[src/rtl/core_pkg.sv]
// Shared RV32I core constants: ALU opcodes, branch encodings and datapath widths.
// Imported by the ID/EX stage, its interface and the forwarding select.
package core_pkg;

    localparam int XLEN_DEFAULT   = 32;
    localparam int REG_AW_DEFAULT = 5;

    localparam logic [3:0] ALU_ADD  = 4'b0000;
    localparam logic [3:0] ALU_SUB  = 4'b0001;
    localparam logic [3:0] ALU_AND  = 4'b0010;
    localparam logic [3:0] ALU_OR   = 4'b0011;
    localparam logic [3:0] ALU_XOR  = 4'b0100;
    localparam logic [3:0] ALU_SLL  = 4'b0101;
    localparam logic [3:0] ALU_SRL  = 4'b0110;
    localparam logic [3:0] ALU_SRA  = 4'b0111;
    localparam logic [3:0] ALU_SLT  = 4'b1000;
    localparam logic [3:0] ALU_SLTU = 4'b1001;

    localparam logic [2:0] BR_NONE = 3'b000;
    localparam logic [2:0] BR_BEQ  = 3'b001;
    localparam logic [2:0] BR_BNE  = 3'b010;
    localparam logic [2:0] BR_BLT  = 3'b011;
    localparam logic [2:0] BR_BGE  = 3'b100;
    localparam logic [2:0] BR_JAL  = 3'b101;

endpackage

[src/rtl/id_ex_stage_if.sv]
// Decode-to-execute bundle: decoded instruction in, ALU/EX-MEM operands out.
// master = decode side, slave = the ID/EX stage.
interface id_ex_stage_if #(
  parameter int XLEN   = core_pkg::XLEN_DEFAULT,
  parameter int REG_AW = core_pkg::REG_AW_DEFAULT
);
  logic              id_valid;
  logic [XLEN-1:0]   id_pc;
  logic [XLEN-1:0]   id_rs1_data;
  logic [XLEN-1:0]   id_rs2_data;
  logic [XLEN-1:0]   id_imm;
  logic [REG_AW-1:0] id_rs1;
  logic [REG_AW-1:0] id_rs2;
  logic [REG_AW-1:0] id_rd;
  logic [3:0]        id_alu_sel;
  logic              id_use_imm;
  logic              id_use_pc;
  logic              id_reg_write;
  logic              id_mem_read;
  logic              id_mem_write;
  logic [2:0]        id_branch;

  logic              load_use_stall;
  logic              ex_valid;
  logic [XLEN-1:0]   ex_op_a;
  logic [XLEN-1:0]   ex_op_b;
  logic [3:0]        ex_alu_sel;
  logic [XLEN-1:0]   ex_store_data;
  logic [XLEN-1:0]   ex_pc;
  logic [XLEN-1:0]   ex_imm;
  logic [REG_AW-1:0] ex_rd;
  logic              ex_reg_write;
  logic              ex_mem_read;
  logic              ex_mem_write;
  logic [2:0]        ex_branch;

  modport master (
    output id_valid, id_pc, id_rs1_data, id_rs2_data, id_imm, id_rs1, id_rs2, id_rd,
           id_alu_sel, id_use_imm, id_use_pc, id_reg_write, id_mem_read, id_mem_write,
           id_branch,
    input  load_use_stall, ex_valid, ex_op_a, ex_op_b, ex_alu_sel, ex_store_data, ex_pc,
           ex_imm, ex_rd, ex_reg_write, ex_mem_read, ex_mem_write, ex_branch
  );

  modport slave (
    input  id_valid, id_pc, id_rs1_data, id_rs2_data, id_imm, id_rs1, id_rs2, id_rd,
           id_alu_sel, id_use_imm, id_use_pc, id_reg_write, id_mem_read, id_mem_write,
           id_branch,
    output load_use_stall, ex_valid, ex_op_a, ex_op_b, ex_alu_sel, ex_store_data, ex_pc,
           ex_imm, ex_rd, ex_reg_write, ex_mem_read, ex_mem_write, ex_branch
  );
endinterface

[src/rtl/ex_fwd_sel.sv]
// Combinational 3:1 operand forwarding select for one EX source register.
// EX/MEM has priority over MEM/WB; x0 is never forwarded.
module ex_fwd_sel
  import core_pkg::*;
#(
  parameter int XLEN   = XLEN_DEFAULT,
  parameter int REG_AW = REG_AW_DEFAULT
) (
  input  logic [REG_AW-1:0] rs,
  input  logic [XLEN-1:0]   rs_data,
  input  logic [REG_AW-1:0] exmem_rd,
  input  logic              exmem_reg_write,
  input  logic [XLEN-1:0]   exmem_result,
  input  logic [REG_AW-1:0] memwb_rd,
  input  logic              memwb_reg_write,
  input  logic [XLEN-1:0]   memwb_result,
  output logic [XLEN-1:0]   fwd_data
);
  always_comb begin
    fwd_data = rs_data;
    if (exmem_reg_write && (exmem_rd != '0) && (exmem_rd == rs)) begin
      fwd_data = exmem_result;
    end else if (memwb_reg_write && (memwb_rd != '0) && (memwb_rd == rs)) begin
      fwd_data = memwb_result;
    end
  end
endmodule

[src/rtl/id_ex_stage.sv]
// ID/EX pipeline register with EX operand forwarding and load-use bubble insertion.
// Define ID_EX_FWD_EN for forwarding; without it operands are unforwarded and every RAW hazard stalls.
module id_ex_stage
  import core_pkg::*;
#(
  parameter int XLEN   = XLEN_DEFAULT,
  parameter int REG_AW = REG_AW_DEFAULT
) (
  input  logic              clk,
  input  logic              rst,
  input  logic              hold,
  input  logic              flush,
  input  logic [REG_AW-1:0] exmem_rd,
  input  logic              exmem_reg_write,
  input  logic [XLEN-1:0]   exmem_result,
  input  logic [REG_AW-1:0] memwb_rd,
  input  logic              memwb_reg_write,
  input  logic [XLEN-1:0]   memwb_result,
  id_ex_stage_if.slave      bus
);
`ifdef ID_EX_FWD_EN
  localparam logic FWD_ON = 1'b1;
`else
  localparam logic FWD_ON = 1'b0;
`endif

  logic              valid_q, valid_d;
  logic [XLEN-1:0]   pc_q, pc_d;
  logic [XLEN-1:0]   rs1_data_q, rs1_data_d;
  logic [XLEN-1:0]   rs2_data_q, rs2_data_d;
  logic [XLEN-1:0]   imm_q, imm_d;
  logic [REG_AW-1:0] rs1_q, rs1_d;
  logic [REG_AW-1:0] rs2_q, rs2_d;
  logic [REG_AW-1:0] rd_q, rd_d;
  logic [3:0]        alu_sel_q, alu_sel_d;
  logic              use_imm_q, use_imm_d;
  logic              use_pc_q, use_pc_d;
  logic              reg_write_q, reg_write_d;
  logic              mem_read_q, mem_read_d;
  logic              mem_write_q, mem_write_d;
  logic [2:0]        branch_q, branch_d;

  logic              load_hit;
  logic              load_use_stall;

  // True when an older in-flight writer has not yet reached WB for this source.
  function automatic logic raw_hit(input logic [REG_AW-1:0] rs);
    return (rs != '0) &&
           ((valid_q && reg_write_q && (rd_q == rs)) ||
            (exmem_reg_write && (exmem_rd == rs)));
  endfunction

  always_comb begin
    load_hit = valid_q && mem_read_q && (rd_q != '0) && bus.id_valid &&
               ((rd_q == bus.id_rs1) || (rd_q == bus.id_rs2));
    if (FWD_ON) begin
      load_use_stall = load_hit;
    end else begin
      load_use_stall = load_hit ||
                       (bus.id_valid && (raw_hit(bus.id_rs1) || raw_hit(bus.id_rs2)));
    end
  end

  always_comb begin
    valid_d     = valid_q;
    pc_d        = pc_q;
    rs1_data_d  = rs1_data_q;
    rs2_data_d  = rs2_data_q;
    imm_d       = imm_q;
    rs1_d       = rs1_q;
    rs2_d       = rs2_q;
    rd_d        = rd_q;
    alu_sel_d   = alu_sel_q;
    use_imm_d   = use_imm_q;
    use_pc_d    = use_pc_q;
    reg_write_d = reg_write_q;
    mem_read_d  = mem_read_q;
    mem_write_d = mem_write_q;
    branch_d    = branch_q;
    // flush beats hold; hold beats the load-use bubble.
    if (flush || (!hold && load_use_stall)) begin
      valid_d     = 1'b0;
      pc_d        = '0;
      rs1_data_d  = '0;
      rs2_data_d  = '0;
      imm_d       = '0;
      rs1_d       = '0;
      rs2_d       = '0;
      rd_d        = '0;
      alu_sel_d   = ALU_ADD;
      use_imm_d   = 1'b0;
      use_pc_d    = 1'b0;
      reg_write_d = 1'b0;
      mem_read_d  = 1'b0;
      mem_write_d = 1'b0;
      branch_d    = BR_NONE;
    end else if (!hold) begin
      valid_d     = bus.id_valid;
      pc_d        = bus.id_pc;
      rs1_data_d  = bus.id_rs1_data;
      rs2_data_d  = bus.id_rs2_data;
      imm_d       = bus.id_imm;
      rs1_d       = bus.id_rs1;
      rs2_d       = bus.id_rs2;
      rd_d        = bus.id_rd;
      alu_sel_d   = bus.id_alu_sel;
      use_imm_d   = bus.id_use_imm;
      use_pc_d    = bus.id_use_pc;
      reg_write_d = bus.id_valid && bus.id_reg_write;
      mem_read_d  = bus.id_valid && bus.id_mem_read;
      mem_write_d = bus.id_valid && bus.id_mem_write;
      branch_d    = bus.id_valid ? bus.id_branch : BR_NONE;
    end
  end

  always_ff @(posedge clk or posedge rst) begin
    if (rst) begin
      valid_q     <= 1'b0;
      pc_q        <= '0;
      rs1_data_q  <= '0;
      rs2_data_q  <= '0;
      imm_q       <= '0;
      rs1_q       <= '0;
      rs2_q       <= '0;
      rd_q        <= '0;
      alu_sel_q   <= ALU_ADD;
      use_imm_q   <= 1'b0;
      use_pc_q    <= 1'b0;
      reg_write_q <= 1'b0;
      mem_read_q  <= 1'b0;
      mem_write_q <= 1'b0;
      branch_q    <= BR_NONE;
    end else begin
      valid_q     <= valid_d;
      pc_q        <= pc_d;
      rs1_data_q  <= rs1_data_d;
      rs2_data_q  <= rs2_data_d;
      imm_q       <= imm_d;
      rs1_q       <= rs1_d;
      rs2_q       <= rs2_d;
      rd_q        <= rd_d;
      alu_sel_q   <= alu_sel_d;
      use_imm_q   <= use_imm_d;
      use_pc_q    <= use_pc_d;
      reg_write_q <= reg_write_d;
      mem_read_q  <= mem_read_d;
      mem_write_q <= mem_write_d;
      branch_q    <= branch_d;
    end
  end

  logic [REG_AW-1:0] src_idx  [2];
  logic [XLEN-1:0]   src_data [2];
  logic [XLEN-1:0]   fwd_data [2];

  assign src_idx[0]  = rs1_q;
  assign src_idx[1]  = rs2_q;
  assign src_data[0] = rs1_data_q;
  assign src_data[1] = rs2_data_q;

  // With forwarding disabled the write enables are tied off, so each select passes rs data through.
  generate
    for (genvar gi = 0; gi < 2; gi++) begin : g_fwd
      ex_fwd_sel #(
        .XLEN   (XLEN),
        .REG_AW (REG_AW)
      ) u_fwd_sel (
        .rs              (src_idx[gi]),
        .rs_data         (src_data[gi]),
        .exmem_rd        (exmem_rd),
        .exmem_reg_write (exmem_reg_write && FWD_ON),
        .exmem_result    (exmem_result),
        .memwb_rd        (memwb_rd),
        .memwb_reg_write (memwb_reg_write && FWD_ON),
        .memwb_result    (memwb_result),
        .fwd_data        (fwd_data[gi])
      );
    end
  endgenerate

  assign bus.load_use_stall = load_use_stall;
  assign bus.ex_valid       = valid_q;
  assign bus.ex_op_a        = use_pc_q ? pc_q : fwd_data[0];
  assign bus.ex_op_b        = use_imm_q ? imm_q : fwd_data[1];
  assign bus.ex_store_data  = fwd_data[1];
  assign bus.ex_alu_sel     = alu_sel_q;
  assign bus.ex_pc          = pc_q;
  assign bus.ex_imm         = imm_q;
  assign bus.ex_rd          = rd_q;
  assign bus.ex_reg_write   = reg_write_q;
  assign bus.ex_mem_read    = mem_read_q;
  assign bus.ex_mem_write   = mem_write_q;
  assign bus.ex_branch      = branch_q;
endmodule

[src/flat_wrapper.sv]
// flat-port wrapper written by rule: the top's interface ports become plain ports
module id_ex_stage_flat import core_pkg::*;
#(
  parameter int XLEN   = XLEN_DEFAULT,
  parameter int REG_AW = REG_AW_DEFAULT
)
  (clk, rst, hold, flush, exmem_rd, exmem_reg_write, exmem_result, memwb_rd, memwb_reg_write, memwb_result, bus_id_valid, bus_id_pc, bus_id_rs1_data, bus_id_rs2_data, bus_id_imm, bus_id_rs1, bus_id_rs2, bus_id_rd, bus_id_alu_sel, bus_id_use_imm, bus_id_use_pc, bus_id_reg_write, bus_id_mem_read, bus_id_mem_write, bus_id_branch, bus_load_use_stall, bus_ex_valid, bus_ex_op_a, bus_ex_op_b, bus_ex_alu_sel, bus_ex_store_data, bus_ex_pc, bus_ex_imm, bus_ex_rd, bus_ex_reg_write, bus_ex_mem_read, bus_ex_mem_write, bus_ex_branch);
  id_ex_stage_if #(.XLEN(XLEN), .REG_AW(REG_AW)) bus_i ();
  input  logic clk;
  input  logic rst;
  input  logic hold;
  input  logic flush;
  input  logic [REG_AW-1:0] exmem_rd;
  input  logic exmem_reg_write;
  input  logic [XLEN-1:0] exmem_result;
  input  logic [REG_AW-1:0] memwb_rd;
  input  logic memwb_reg_write;
  input  logic [XLEN-1:0] memwb_result;
  input wire logic [$bits(bus_i.id_valid)-1:0] bus_id_valid;
  input wire logic [$bits(bus_i.id_pc)-1:0] bus_id_pc;
  input wire logic [$bits(bus_i.id_rs1_data)-1:0] bus_id_rs1_data;
  input wire logic [$bits(bus_i.id_rs2_data)-1:0] bus_id_rs2_data;
  input wire logic [$bits(bus_i.id_imm)-1:0] bus_id_imm;
  input wire logic [$bits(bus_i.id_rs1)-1:0] bus_id_rs1;
  input wire logic [$bits(bus_i.id_rs2)-1:0] bus_id_rs2;
  input wire logic [$bits(bus_i.id_rd)-1:0] bus_id_rd;
  input wire logic [$bits(bus_i.id_alu_sel)-1:0] bus_id_alu_sel;
  input wire logic [$bits(bus_i.id_use_imm)-1:0] bus_id_use_imm;
  input wire logic [$bits(bus_i.id_use_pc)-1:0] bus_id_use_pc;
  input wire logic [$bits(bus_i.id_reg_write)-1:0] bus_id_reg_write;
  input wire logic [$bits(bus_i.id_mem_read)-1:0] bus_id_mem_read;
  input wire logic [$bits(bus_i.id_mem_write)-1:0] bus_id_mem_write;
  input wire logic [$bits(bus_i.id_branch)-1:0] bus_id_branch;
  output wire logic [$bits(bus_i.load_use_stall)-1:0] bus_load_use_stall;
  output wire logic [$bits(bus_i.ex_valid)-1:0] bus_ex_valid;
  output wire logic [$bits(bus_i.ex_op_a)-1:0] bus_ex_op_a;
  output wire logic [$bits(bus_i.ex_op_b)-1:0] bus_ex_op_b;
  output wire logic [$bits(bus_i.ex_alu_sel)-1:0] bus_ex_alu_sel;
  output wire logic [$bits(bus_i.ex_store_data)-1:0] bus_ex_store_data;
  output wire logic [$bits(bus_i.ex_pc)-1:0] bus_ex_pc;
  output wire logic [$bits(bus_i.ex_imm)-1:0] bus_ex_imm;
  output wire logic [$bits(bus_i.ex_rd)-1:0] bus_ex_rd;
  output wire logic [$bits(bus_i.ex_reg_write)-1:0] bus_ex_reg_write;
  output wire logic [$bits(bus_i.ex_mem_read)-1:0] bus_ex_mem_read;
  output wire logic [$bits(bus_i.ex_mem_write)-1:0] bus_ex_mem_write;
  output wire logic [$bits(bus_i.ex_branch)-1:0] bus_ex_branch;
  assign bus_i.id_valid = bus_id_valid;
  assign bus_i.id_pc = bus_id_pc;
  assign bus_i.id_rs1_data = bus_id_rs1_data;
  assign bus_i.id_rs2_data = bus_id_rs2_data;
  assign bus_i.id_imm = bus_id_imm;
  assign bus_i.id_rs1 = bus_id_rs1;
  assign bus_i.id_rs2 = bus_id_rs2;
  assign bus_i.id_rd = bus_id_rd;
  assign bus_i.id_alu_sel = bus_id_alu_sel;
  assign bus_i.id_use_imm = bus_id_use_imm;
  assign bus_i.id_use_pc = bus_id_use_pc;
  assign bus_i.id_reg_write = bus_id_reg_write;
  assign bus_i.id_mem_read = bus_id_mem_read;
  assign bus_i.id_mem_write = bus_id_mem_write;
  assign bus_i.id_branch = bus_id_branch;
  assign bus_load_use_stall = bus_i.load_use_stall;
  assign bus_ex_valid = bus_i.ex_valid;
  assign bus_ex_op_a = bus_i.ex_op_a;
  assign bus_ex_op_b = bus_i.ex_op_b;
  assign bus_ex_alu_sel = bus_i.ex_alu_sel;
  assign bus_ex_store_data = bus_i.ex_store_data;
  assign bus_ex_pc = bus_i.ex_pc;
  assign bus_ex_imm = bus_i.ex_imm;
  assign bus_ex_rd = bus_i.ex_rd;
  assign bus_ex_reg_write = bus_i.ex_reg_write;
  assign bus_ex_mem_read = bus_i.ex_mem_read;
  assign bus_ex_mem_write = bus_i.ex_mem_write;
  assign bus_ex_branch = bus_i.ex_branch;
  id_ex_stage #(.XLEN(XLEN), .REG_AW(REG_AW)) u_core (.clk(clk), .rst(rst), .hold(hold), .flush(flush), .exmem_rd(exmem_rd), .exmem_reg_write(exmem_reg_write), .exmem_result(exmem_result), .memwb_rd(memwb_rd), .memwb_reg_write(memwb_reg_write), .memwb_result(memwb_result), .bus(bus_i));
endmodule
[config.mk]
export PLATFORM = ihp-sg13g2
export DESIGN_NAME = id_ex_stage_flat
export DESIGN_NICKNAME = d
export VERILOG_FILES = /design/src/rtl/core_pkg.sv /design/src/rtl/id_ex_stage_if.sv /design/src/rtl/ex_fwd_sel.sv /design/src/rtl/id_ex_stage.sv /design/src/flat_wrapper.sv
export SDC_FILE = /design/constraint.sdc
export NUM_CORES = 1
export LEC_CHECK = 0
export BUFFER_PORTS_ARGS = -buffer_cell sg13g2_buf_2
export CAP_MARGIN = 20
export CORE_MARGIN = 18
export CORE_UTILIZATION = 45
export DETAILED_ROUTE_END_ITERATION = 10
export GPL_ROUTABILITY_DRIVEN = 0
export GPL_TIMING_DRIVEN = 0
export PLACE_DENSITY = 0.77
export SLEW_MARGIN = 10
export SYNTH_ARGS = -nofsm -noshare
export SYNTH_HDL_FRONTEND = slang
export SYNTH_SLANG_ARGS = --single-unit
[constraint.sdc]
create_clock -name clk -period 3.1 [get_ports clk]
set_clock_uncertainty 0.1 [all_clocks]
set_input_delay 0.62 -clock clk [delete_from_list [all_inputs] [get_ports clk]]
set_output_delay 0.62 -clock clk [all_outputs]
set_load 0.03 [all_outputs]
* Word level (Yosys, flattened, before mapping)
Index checks and enable logic that the tools add are counted.
Cells by class: add/subtract/negate cells 0, $mul 0, div/mod/pow operators 0, $lt $le $gt $ge 0, equal/unequal tests 5, shift-type cells 0, multiplexer cells 29, bitwise operators 0, reduce and logical (&&, ||, !) cells 26
Operators with widths (count):
- 32-bit 2-to-1 mux | 10
- 5-bit == test | 4
- 1-bit logical AND | 16
- 5-bit nonzero test | 3
- 1-bit 2-to-1 mux | 12
- 5-bit 2-to-1 mux | 2
- 3-bit 2-to-1 mux | 3
- 4-bit 2-to-1 mux | 2
- 1-bit logical OR | 6
- 2-bit by 1-bit != test with 1-bit output (second input constant) | 1
- 1-bit zero test | 1
Word-level totals: register bits after elaboration 146, bits in latches 0, memory bits (writable) 0, ROM bits 0, input port bits 236, logic and storage cells 73, memories kept 0

* Longest topological paths before layout
Gate-level depths: netlist of the first run.
word-level depth 10, gate-level depth with buffers 8, gate-level depth less buffers 6

* Hierarchy
From an unflattened synthesis of the first run, not the netlist that was laid out.
Unflattened totals: cells, all modules 992, area total of the unflattened synthesis 17879.1 sq um
By module, submodules not included:
- id_ex_stage | instances 1, cells an instance 810, area an instance 14576.9 sq um, sequential area each 7642.3 sq um
- ex_fwd_sel | instances 2, cells an instance 91, area an instance 1651.1 sq um, sequential area each 0.0 sq um

* Least setup slack after synthesis of the first run
Ideal clock, no wire load.
path kind input -> output, start point in bus_id_rs1[3], end point out bus_load_use_stall, data arrival time 1.532 ns, slack 0.848 ns, stages 8, buffers on the path 2, cell sequence xor2_1 nor4_1 a21o_1 o21ai_1 nand2_2 buf_8 buf_4 and2_1
On the way: word-level cells in the longest chain between the ends 7, elaborated cells on any way between the ends 12, those cells by class eq/ne: 2; reduce/logical: 10
RTL lines:
- start, declared | line flat_wrapper.sv:24 | input wire logic [$bits(bus_i.id_rs1)-1:0] bus_id_rs1;
- 5-bit == test (on tied branches) | line id_ex_stage.sv:49, id_ex_stage.sv:55, id_ex_stage.sv:50
- 1-bit logical AND (on tied branches) | line id_ex_stage.sv:49, id_ex_stage.sv:50
- 1-bit logical OR | line id_ex_stage.sv:49 | ((valid_q && reg_write_q && (rd_q == rs)) ||
- 1-bit logical AND | line id_ex_stage.sv:48 | return (rs != '0) &&
- 1-bit logical OR | line id_ex_stage.sv:60 | (bus.id_valid && (raw_hit(bus.id_rs1) || raw_hit(bus.id_rs2)));
- 1-bit logical AND | line id_ex_stage.sv:60
- 1-bit logical OR (*) | line id_ex_stage.sv:59 | load_use_stall = load_hit ||
- end, declared | line flat_wrapper.sv:34 | output wire logic [$bits(bus_i.load_use_stall)-1:0] bus_load_use_stall;
Mark *: on every way between the ends. The rest lies on a longest branch, timed or not.

* Worst setup path in the final report of the first run
Same ends and word-level chain as after synthesis.

==> flow_metrics.py, run 1 <==
metrics = {
    "routing": {
        "firstDrtPassIters": 5,
        "metal3_length_um": 24500,
        "dr.first_iter.drc_count": 794,
        "drt-metal2-wl_um": 26000,
        "drt-total-wl_um": 53400,
        "ant_nets": 0,
        "metal4_length_um": 2860,
        "drt-wirelength-per-cell_um": 32.4,
        "drc": 0,
        "routed-via-count": 10000,
        "top_layer_used": "Metal4",
        "via_per_inst": 6.08,
    },
    "setup_path": {
        "rr_worst_depth": 10,
        "path_max_fanout": 8,
        "startpoint_type": "input pin",
        "required_ps": 2380,
        "crit_arrival_ps": 2030,
        "cp-end-kind": "output port",
        "critical_path_class": "in -> out",
    },
    "die": {
        "rows": 50,
        "die-area_um2": 51900,
        "die_w_um": 228,
        "initial_core_util_pct": 45.8,
        "die_h_um": 228,
        "coreArea_um2": 36200,
        "boundaryPins": 413,
        "num_tap_cells": 0,
    },
    "synthesis": {
        "syn_nets": 1363,
        "synth_most_common_cell": "nand2_1",
        "synth.cell_area_um2": 16600,
        "syn_area_per_cell_um2": 14.7,
        "ys_seq_elements": 146,
        "synth.area.top_cells": "dfrbpq_1, o21ai_1, nor2b_1",
        "synth.largest_area_cell": "dfrbpq_1",
        "ys_types": 28,
        "yosys_warnings": 1,
        "dominantRegCellSynth": "dfrbpq_1",
        "synth_top_cell_area_share_pct": 43.2,
        "syn_inst": 1127,
        "ys_top_cells_by_count": "nand2_1, dfrbpq_1, o21ai_1",
        "synth-seq-area-share_pct": 43.2,
    },
    "grt": {
        "antenna_found_initial": 0,
        "grt_pass1_vias": 10100,
        "overflow": 0,
        "gr-usage-all-layers_pct": 13.3,
        "grt_max_degree": 17,
        "grt_pass1_wl_um": 77500,
    },
    "timing": {
        "rsz0062_at_grt": "no",
        "relSlewSlack_pct": 70.9,
        "finalHoldViolCount": 0,
        "fin_ws_ps": 349,
        "fin_crit_sh_pct": 88.7,
        "setup_tns_ps": 0,
        "worst_pin_slew_ps": 728,
        "maxSlewViolCount": 0,
        "timing.fmax_mhz": 364,
        "fanout_violations": 1,
        "layout_min_cycle_time_ps": 2750,
        "setup_violations": 0,
    },
    "run": {
        "cap_violations": 0,
    },
    "clock_tree": {
        "clkLatencyLatePin_ps": 370,
        "h-tree-depth": 5,
        "cts_sinks": 146,
        "postCtsSetupBuffers": 0,
        "clk_path_buf_depth": 3,
        "cts_hold_buffers": 0,
        "cts_root_buf": "buf_8",
        "clk_pin_slew_ps": 30,
        "cts_made_buffers": 49,
        "cts_resized": 0,
        "cts_tree": "built",
    },
    "placed_design": {
        "place_ws_ps": 239,
        "hpwl_um": 43300,
        "io_buffers": 340,
    },
    "worst_hold_path": {
        "min_path_type": "reg -> reg",
        "worstHoldPathCells": 2,
    },
    "layout": {
        "nNetsFinal": 1873,
        "n_antenna_cell": 0,
        "syn_to_final_growth_pct": 33.4,
        "layout-drive-gt1-share_pct": 25.2,
    },
    "power": {
        "p_leak_nw": 1040,
        "power.total_mw": 6.06,
        "ir_drop_mv": 4.13,
        "p_per_area_nw_per_um2": 274,
    },
    "run_status": {
        "violations": "max-fanout violations",
        "status": "finished with violations",
    },
}
## worst max-delay path, stage by stage
cell	delay [ps]
buf_2	80
xor2_1	100
nor4_1	200
a21o_1	160
o21ai_1	100
nand2_2	100
buf_8	90
buf_1	190
buf_4	170
and2_1	90
buf_2	110
## routing by layer
metal | vias up | track usage (%)
Metal5 | - | 0
Metal4 | 0 | 0.683
Metal3 | 386 | 21.6
Metal2 | 4708 | 32.0
Metal1 | 4929 | -
## cells by family after synthesis
kind of cell    after synthesis  share of synthesized area, %
buf+inv                     211                          11.1
simple gates                396                          20.4
flops                       146                          43.2
xor+xnor                     19                          1.66
mux                          64                          7.01
compound gates              291                          16.7
## registers in the layout (all words and copies together), names as in the netlist
name,flops
u_core.bus.ex_rd,5
u_core.bus.ex_branch,3
u_core.use_imm_q,1
u_core.bus.ex_valid,1
u_core.bus.ex_mem_write,1
u_core.bus.ex_imm,32
u_core.rs2_data_q,32
u_core.bus.ex_mem_read,1
u_core.bus.ex_alu_sel,4
u_core.rs1_data_q,32
u_core.bus.ex_pc,32
u_core.use_pc_q,1
u_core.bus.ex_reg_write,1
## layout by cell type (no fill, tap or decap)
cell,n
buf_2,345
nor4_1,3
buf_16,26
buf_4,4
a21oi_1,82
and2_1,3
nor2_1,5
nor4_2,2
inv_1,94
buf_1,228
nand2_2,1
nor2b_2,1
nand4_1,3
nor2b_1,140
or2_1,1
a22oi_1,60
nor3_1,79
mux2_1,64
nand3_1,1
o21ai_1,146
dfrbpq_1,146
xor2_1,8
inv_2,1
buf_8,35
xnor2_1,11
a221oi_1,2
a21o_1,1
nand3b_1,7
nand2_1,150
## stage by stage
stage	util, %	hold WS (ps)	cells	instance area [um^2]
after floorplan	-	202	1127	16600
after global placement	54.3	171	1467	19700
after detailed placement	56.7	178	1586	20500
after CTS	61.0	186	1649	22100
after global routing	61.0	212	1649	22100
final	61.0	190	1649	22100
## final timing paths
check                                   startpoint                        to  slack [ps]
max reg2reg                    u_core.bus.ex_rd[1]  u_core.bus.ex_alu_sel[3]         700
max                                  bus_id_rs1[3]        bus_load_use_stall         350
min in group asynchronous                      rst      u_core.rs2_data_q[8]         700
max in group asynchronous                      rst       u_core.bus.ex_pc[0]        1400
min                        u_core.bus.ex_branch[1]   u_core.bus.ex_branch[1]         190
min reg2reg                u_core.bus.ex_branch[1]   u_core.bus.ex_branch[1]         190
## final cells by class
class / count / area [um^2]
repair buffers: 459 / 3950
plain buffers: 130 / 1400
fillers: 1942 / 14100
clock buffers: 49 / 1500
clock inverters: 14 / 76.2
flip-flops and latches: 146 / 7150
inverters: 81 / 443
multi-input cells: 770 / 7580
## report_power, final
group | internal [mW] | switching (mW)
combinational | 0.402 | 0.587
clock | 1.54 | 0.714
sequential | 2.73 | 0.0827
total | 4.68 | 1.38
(Power assumes the default switching activity.)
==> run 2: changes to the inputs <==
- CELL_PAD_IN_SITES_DETAIL_PLACEMENT: default -> 1
- CELL_PAD_IN_SITES_GLOBAL_PLACEMENT: default -> 1
- CORE_MARGIN: 18 -> 20
- CORE_UTILIZATION: 45 -> 34
- PLACE_DENSITY: 0.77 -> 0.8
==> run 2 against run 1 <==
Effect of this change:
- the flow still finishes with violations (max-fanout violations)
- sequential share of layout area barely moved
- non-clock buffer count fell by 1
- total power increased by 0.77%
- clock power about the same
- first-iteration DRC count decreased by 38%
- largest power group unchanged
- setup slack got worse by 21 ps
- fmax down 0.77%
- clock-buffer cell count is the same
- largest cell class unchanged
- register-to-register slack lost 80 ps
- critical path type unchanged
==> flow_metrics.py, run 2 (synthesized netlist as in run 1, its figures left out) <==
metrics = {
    "run_status": {
        "status": "finished with violations",
        "violations": "max-fanout violations",
    },
    "setup_path": {
        "r2r_slack_ps": 620,
        "endpoint": "bus_load_use_stall",
        "cp-end-kind": "output port",
        "r2r_start": "u_core.bus.ex_rd[3]",
        "crit_arrival_ps": 2050,
        "crit_path_start": "bus_id_rs1[3]",
        "critical_path_class": "in -> out",
        "path_max_fanout": 8,
        "r2r-end": "u_core.bus.ex_alu_sel[3]",
        "startpoint_type": "input pin",
        "required_ps": 2380,
        "rr_worst_depth": 10,
    },
    "placed_design": {
        "place_ws_ps": 178,
        "hpwl_um": 49900,
        "io_buffers": 340,
        "dp_cells": 1585,
    },
    "clock_tree": {
        "cts_sinks": 146,
        "cts_tree": "built",
        "cts_root_buf": "buf_8",
        "clk_pin_slew_ps": 30,
        "cts_hold_buffers": 0,
        "postCtsSetupBuffers": 0,
        "h-tree-depth": 5,
        "cts_resized": 0,
        "clkLatencyLatePin_ps": 370,
        "clk_path_buf_depth": 3,
        "cts_made_buffers": 49,
    },
    "timing": {
        "maxSlewViolCount": 0,
        "setup_violations": 0,
        "setup_tns_ps": 0,
        "fin_crit_sh_pct": 89.4,
        "worst_pin_slew_ps": 783,
        "finalHoldViolCount": 0,
        "relSlewSlack_pct": 68.8,
        "layout_min_cycle_time_ps": 2770,
        "timing.fmax_mhz": 361,
        "fanout_violations": 1,
        "fin_ws_ps": 328,
        "rsz0062_at_grt": "no",
    },
    "grt": {
        "antenna_found_initial": 0,
        "gr-usage-all-layers_pct": 11.7,
        "grt_max_degree": 17,
        "overflow": 0,
        "grt_pass1_wl_um": 88900,
        "grt_pass1_vias": 10500,
    },
    "routing": {
        "via_per_inst": 6.11,
        "ant_nets": 0,
        "routed-via-count": 10100,
        "firstDrtPassIters": 4,
        "drt-total-wl_um": 61100,
        "drt-metal2-wl_um": 32300,
        "metal3_length_um": 27700,
        "dr.first_iter.drc_count": 489,
        "metal4_length_um": 1150,
        "drc": 0,
        "drt-wirelength-per-cell_um": 37.1,
    },
    "layout": {
        "syn_to_final_growth_pct": 33.3,
        "nNetsFinal": 1872,
        "layout-drive-gt1-share_pct": 25.2,
        "n_antenna_cell": 0,
        "mostFrequentLayoutCells": "buf_2, buf_1, nand2_1",
        "final_util_pct": 46.5,
        "finalNonFillerCells": 1648,
        "layout_commonest_cell": "buf_2",
    },
    "power": {
        "power.total_mw": 6.11,
        "ir_drop_mv": 7.22,
        "p_per_area_nw_per_um2": 277,
        "p_leak_nw": 1570,
    },
    "die": {
        "die_h_um": 261,
        "rows": 57,
        "num_tap_cells": 0,
        "die_w_um": 261,
        "boundaryPins": 413,
        "die-area_um2": 68000,
        "coreArea_um2": 47500,
        "initial_core_util_pct": 34.9,
    },
    "run": {
        "cap_violations": 0,
    },
    "worst_hold_path": {
        "min_path_type": "reg -> reg",
    },
}
==> run 2: per-stage QoR <==
step	instance area, um^2	hold slack, ps
4_1_cts	22100	187
3_5_place_dp	20500	179
6_report	22100	189
3_3_place_gp	19700	173
2_1_floorplan	16600	202
5_1_grt	22100	201
==> run 2: routing by layer <==
layer   part of all wire, %  track usage [%]  vias up
Metal1                    -                -     4933
Metal2                   53             28.9     4974
Metal3                   45             18.8      157
Metal4                  1.9                0        2
Metal5               0.0065                0        -
==> run 2: area by class of cell <==
cell class	instances	area, um^2
fillers	3425	25400
multi-input cells	770	7580
clock buffers	49	1500
clock inverters	14	76.2
plain buffers	130	1400
repair buffers	458	3940
flip-flops and latches	146	7150
inverters	81	443
==> run 2: power breakdown <==
part	total, mW	switching, mW	internal (mW)
clock	2.28	0.734	1.54
combinational	1.01	0.610	0.402
sequential	2.82	0.0851	2.73
==> run 2: worst min-delay path by stage <==
| stage | to | start | slack [ps] | cells after the start |
|---|---|---|---|---|
| 3_5_place_dp | u_core.bus.ex_branch[0] | u_core.bus.ex_branch[0] | 180 | 2 |
| 2_1_floorplan | u_core.rs2_data_q[17] | u_core.rs2_data_q[17] | 200 | 2 |
| 6_report | u_core.bus.ex_branch[0] | u_core.bus.ex_branch[0] | 190 | 2 |
| 3_3_place_gp | u_core.bus.ex_branch[1] | u_core.bus.ex_branch[1] | 170 | 2 |
| 5_1_grt | u_core.bus.ex_branch[0] | u_core.bus.ex_branch[0] | 200 | 2 |
| 4_1_cts | u_core.bus.ex_branch[0] | u_core.bus.ex_branch[0] | 190 | 2 |
==> run 2: critical path: stages <==
cell,delay (ps)
buf_2,80
xor2_1,110
nor4_1,230
a21o_1,160
o21ai_1,100
nand2_2,90
buf_8,90
buf_1,200
buf_4,170
and2_1,90
buf_2,110
==> run 3: changes to the inputs <==
- CORE_UTILIZATION: 34 -> 38
- PLACE_DENSITY: 0.8 -> 0.85
- clock period: 3.1 -> 2.8 ns (I/O delays scaled with it)
==> run 3 against run 2 <==
Effect of this change:
- the run still ends with max-fanout violations unresolved
- via count barely moved
- flip-flop and latch count unchanged
- register-to-register slack worse by 300 ps
- utilization is 5.4 points higher
- non-clock buffer count stayed put
- global-route usage rose by 0.91 points
- first-iteration DRC count increased by 22%
- hold slack improved by 2.1 ps
- clock power increased by 11%
- sequential power rose by 11%
- critical path depth unchanged
- critical endpoint unchanged
==> flow_metrics.py, run 3 (synthesized netlist as in run 1, its figures left out) <==
metrics = {
    "layout": {
        "nNetsFinal": 1872,
        "mostFrequentLayoutCells": "buf_2, buf_1, nand2_1",
        "fillCellCount": 3059,
        "ff_latch_area_um2": 7150,
        "layout-drive-gt1-share_pct": 25.2,
        "layout_commonest_cell": "buf_2",
        "final_cell_area_um2": 22100,
        "multi_input_area_um2": 7580,
        "finalNonFillerCells": 1648,
        "n_antenna_cell": 0,
        "syn_to_final_growth_pct": 33.3,
    },
    "timing": {
        "rsz0062_at_grt": "no",
        "finalHoldViolCount": 0,
        "fin_crit_sh_pct": 95.0,
        "fanout_violations": 1,
        "whs_ps": 191,
        "setup_violations": 0,
        "setup_tns_ps": 0,
        "timing.fmax_mhz": 376,
        "relSlewSlack_pct": 68.8,
        "worst_pin_slew_ps": 782,
        "layout_min_cycle_time_ps": 2660,
        "maxSlewViolCount": 0,
    },
    "die": {
        "die-area_um2": 61900,
        "num_tap_cells": 0,
        "die_h_um": 249,
        "coreArea_um2": 42500,
        "boundaryPins": 413,
        "die_w_um": 249,
        "initial_core_util_pct": 39.0,
        "rows": 54,
    },
    "setup_path": {
        "crit_path_start": "bus_id_rs2[0]",
        "r2r_start": "u_core.bus.ex_rd[3]",
        "cp-end-kind": "output port",
        "critical_path_class": "in -> out",
        "crit_arrival_ps": 2000,
        "startpoint_type": "input pin",
        "required_ps": 2140,
        "path_max_fanout": 8,
    },
    "power": {
        "p_clk_share_pct": 37.4,
        "intPower_mw": 5.18,
        "ir_drop_mv": 12.4,
        "sw_frac_of_total_pct": 23.5,
        "power.total_mw": 6.78,
        "p_leak_nw": 1260,
        "p_per_area_nw_per_um2": 307,
        "power.switching_mw": 1.60,
        "power_frac_comb_pct": 16.6,
        "pwr-share-seq_pct": 46.0,
    },
    "grt": {
        "overflow": 0,
        "grt_pass1_vias": 10400,
        "grt_max_degree": 17,
        "grt_pass1_wl_um": 86600,
        "antenna_found_initial": 0,
        "gr-usage-all-layers_pct": 12.6,
    },
    "worst_hold_path": {
        "min_path_type": "reg -> reg",
        "hold_start": "u_core.bus.ex_branch[0]",
    },
    "clock_tree": {
        "cts_resized": 0,
        "clk_path_buf_depth": 3,
        "cts_made_buffers": 49,
        "cts_hold_buffers": 0,
        "postCtsSetupBuffers": 0,
        "cts_sinks": 146,
        "clk_pin_slew_ps": 30,
        "h-tree-depth": 5,
        "cts_root_buf": "buf_8",
        "cts_tree": "built",
        "clkLatencyLatePin_ps": 370,
    },
    "routing": {
        "drt-wirelength-per-cell_um": 36.5,
        "routed-via-count": 10100,
        "via_per_inst": 6.11,
        "metal4_length_um": 1740,
        "drc": 0,
        "dr.first_iter.drc_count": 599,
        "drt-metal2-wl_um": 31400,
        "drt-total-wl_um": 60200,
        "firstDrtPassIters": 4,
        "ant_nets": 0,
        "metal3_length_um": 27000,
    },
    "placed_design": {
        "placed_area_um2": 20500,
        "hpwl_um": 48700,
        "io_buffers": 340,
        "dp_cells": 1585,
    },
    "run": {
        "cap_violations": 0,
    },
    "run_status": {
        "violations": "max-fanout violations",
        "status": "finished with violations",
    },
}
==> run 3: per-layer routing <==
| layer | vias to the layer above | GRT usage, % | part of all wire, % |
|---|---|---|---|
| Metal5 | - | 0 | 0 |
| Metal4 | 0 | 0.269 | 2.9 |
| Metal3 | 251 | 19.8 | 45 |
| Metal2 | 4901 | 31.5 | 52 |
| Metal1 | 4922 | - | - |
==> run 3: worst max-delay path, stage by stage <==
cell,delay (ps)
buf_2,90
nor4_2,130
nor2b_2,140
nor2_1,40
a221oi_1,260
nand2_2,180
buf_8,120
buf_1,170
buf_4,130
and2_1,70
buf_2,110
==> run 3: worst paths after layout <==
check / endpoint / slack, ps / cells after the start
setup / recovery: bus_load_use_stall / 140 / 11
hold / removal: u_core.bus.ex_branch[0] / 190 / 2
setup reg to reg: u_core.rs1_data_q[21] / 320 / 10
hold reg to reg: u_core.bus.ex_branch[0] / 190 / 2
max in group asynchronous: u_core.bus.ex_imm[5] / 1430 / 5
min in group asynchronous: u_core.rs2_data_q[31] / 540 / 3
==> run 3: metrics by stage <==
step                setup WS (ps)  util, %
detailed placement          -14.2     48.2
CTS                           121     51.9
finish                        140     51.9
global placement             -100     46.2
floorplan                     661        -
global route                 20.0     51.9
==> run 3: layout make-up <==
| class | count | area share [%] |
|---|---|---|
| Buffer | 130 | 6.32 |
| Clock buffer | 49 | 6.81 |
| Clock inverter | 14 | 0.345 |
| Inverter | 81 | 2.00 |
| Multi-Input combinational cell | 770 | 34.3 |
| Sequential cell | 146 | 32.4 |
| Timing Repair Buffer | 458 | 17.8 |
==> run 3: power by group through the flow <==
stage | registers, mW | logic (mW) | clock network [mW]
floorplan | 3.19 | 0.563 | 0
CTS | 3.12 | 1.12 | 2.53
finish | 3.12 | 1.12 | 2.54
detailed placement | 3.14 | 1.11 | 0
global placement | 3.15 | 1.03 | 0
global route | 3.13 | 1.20 | 2.63
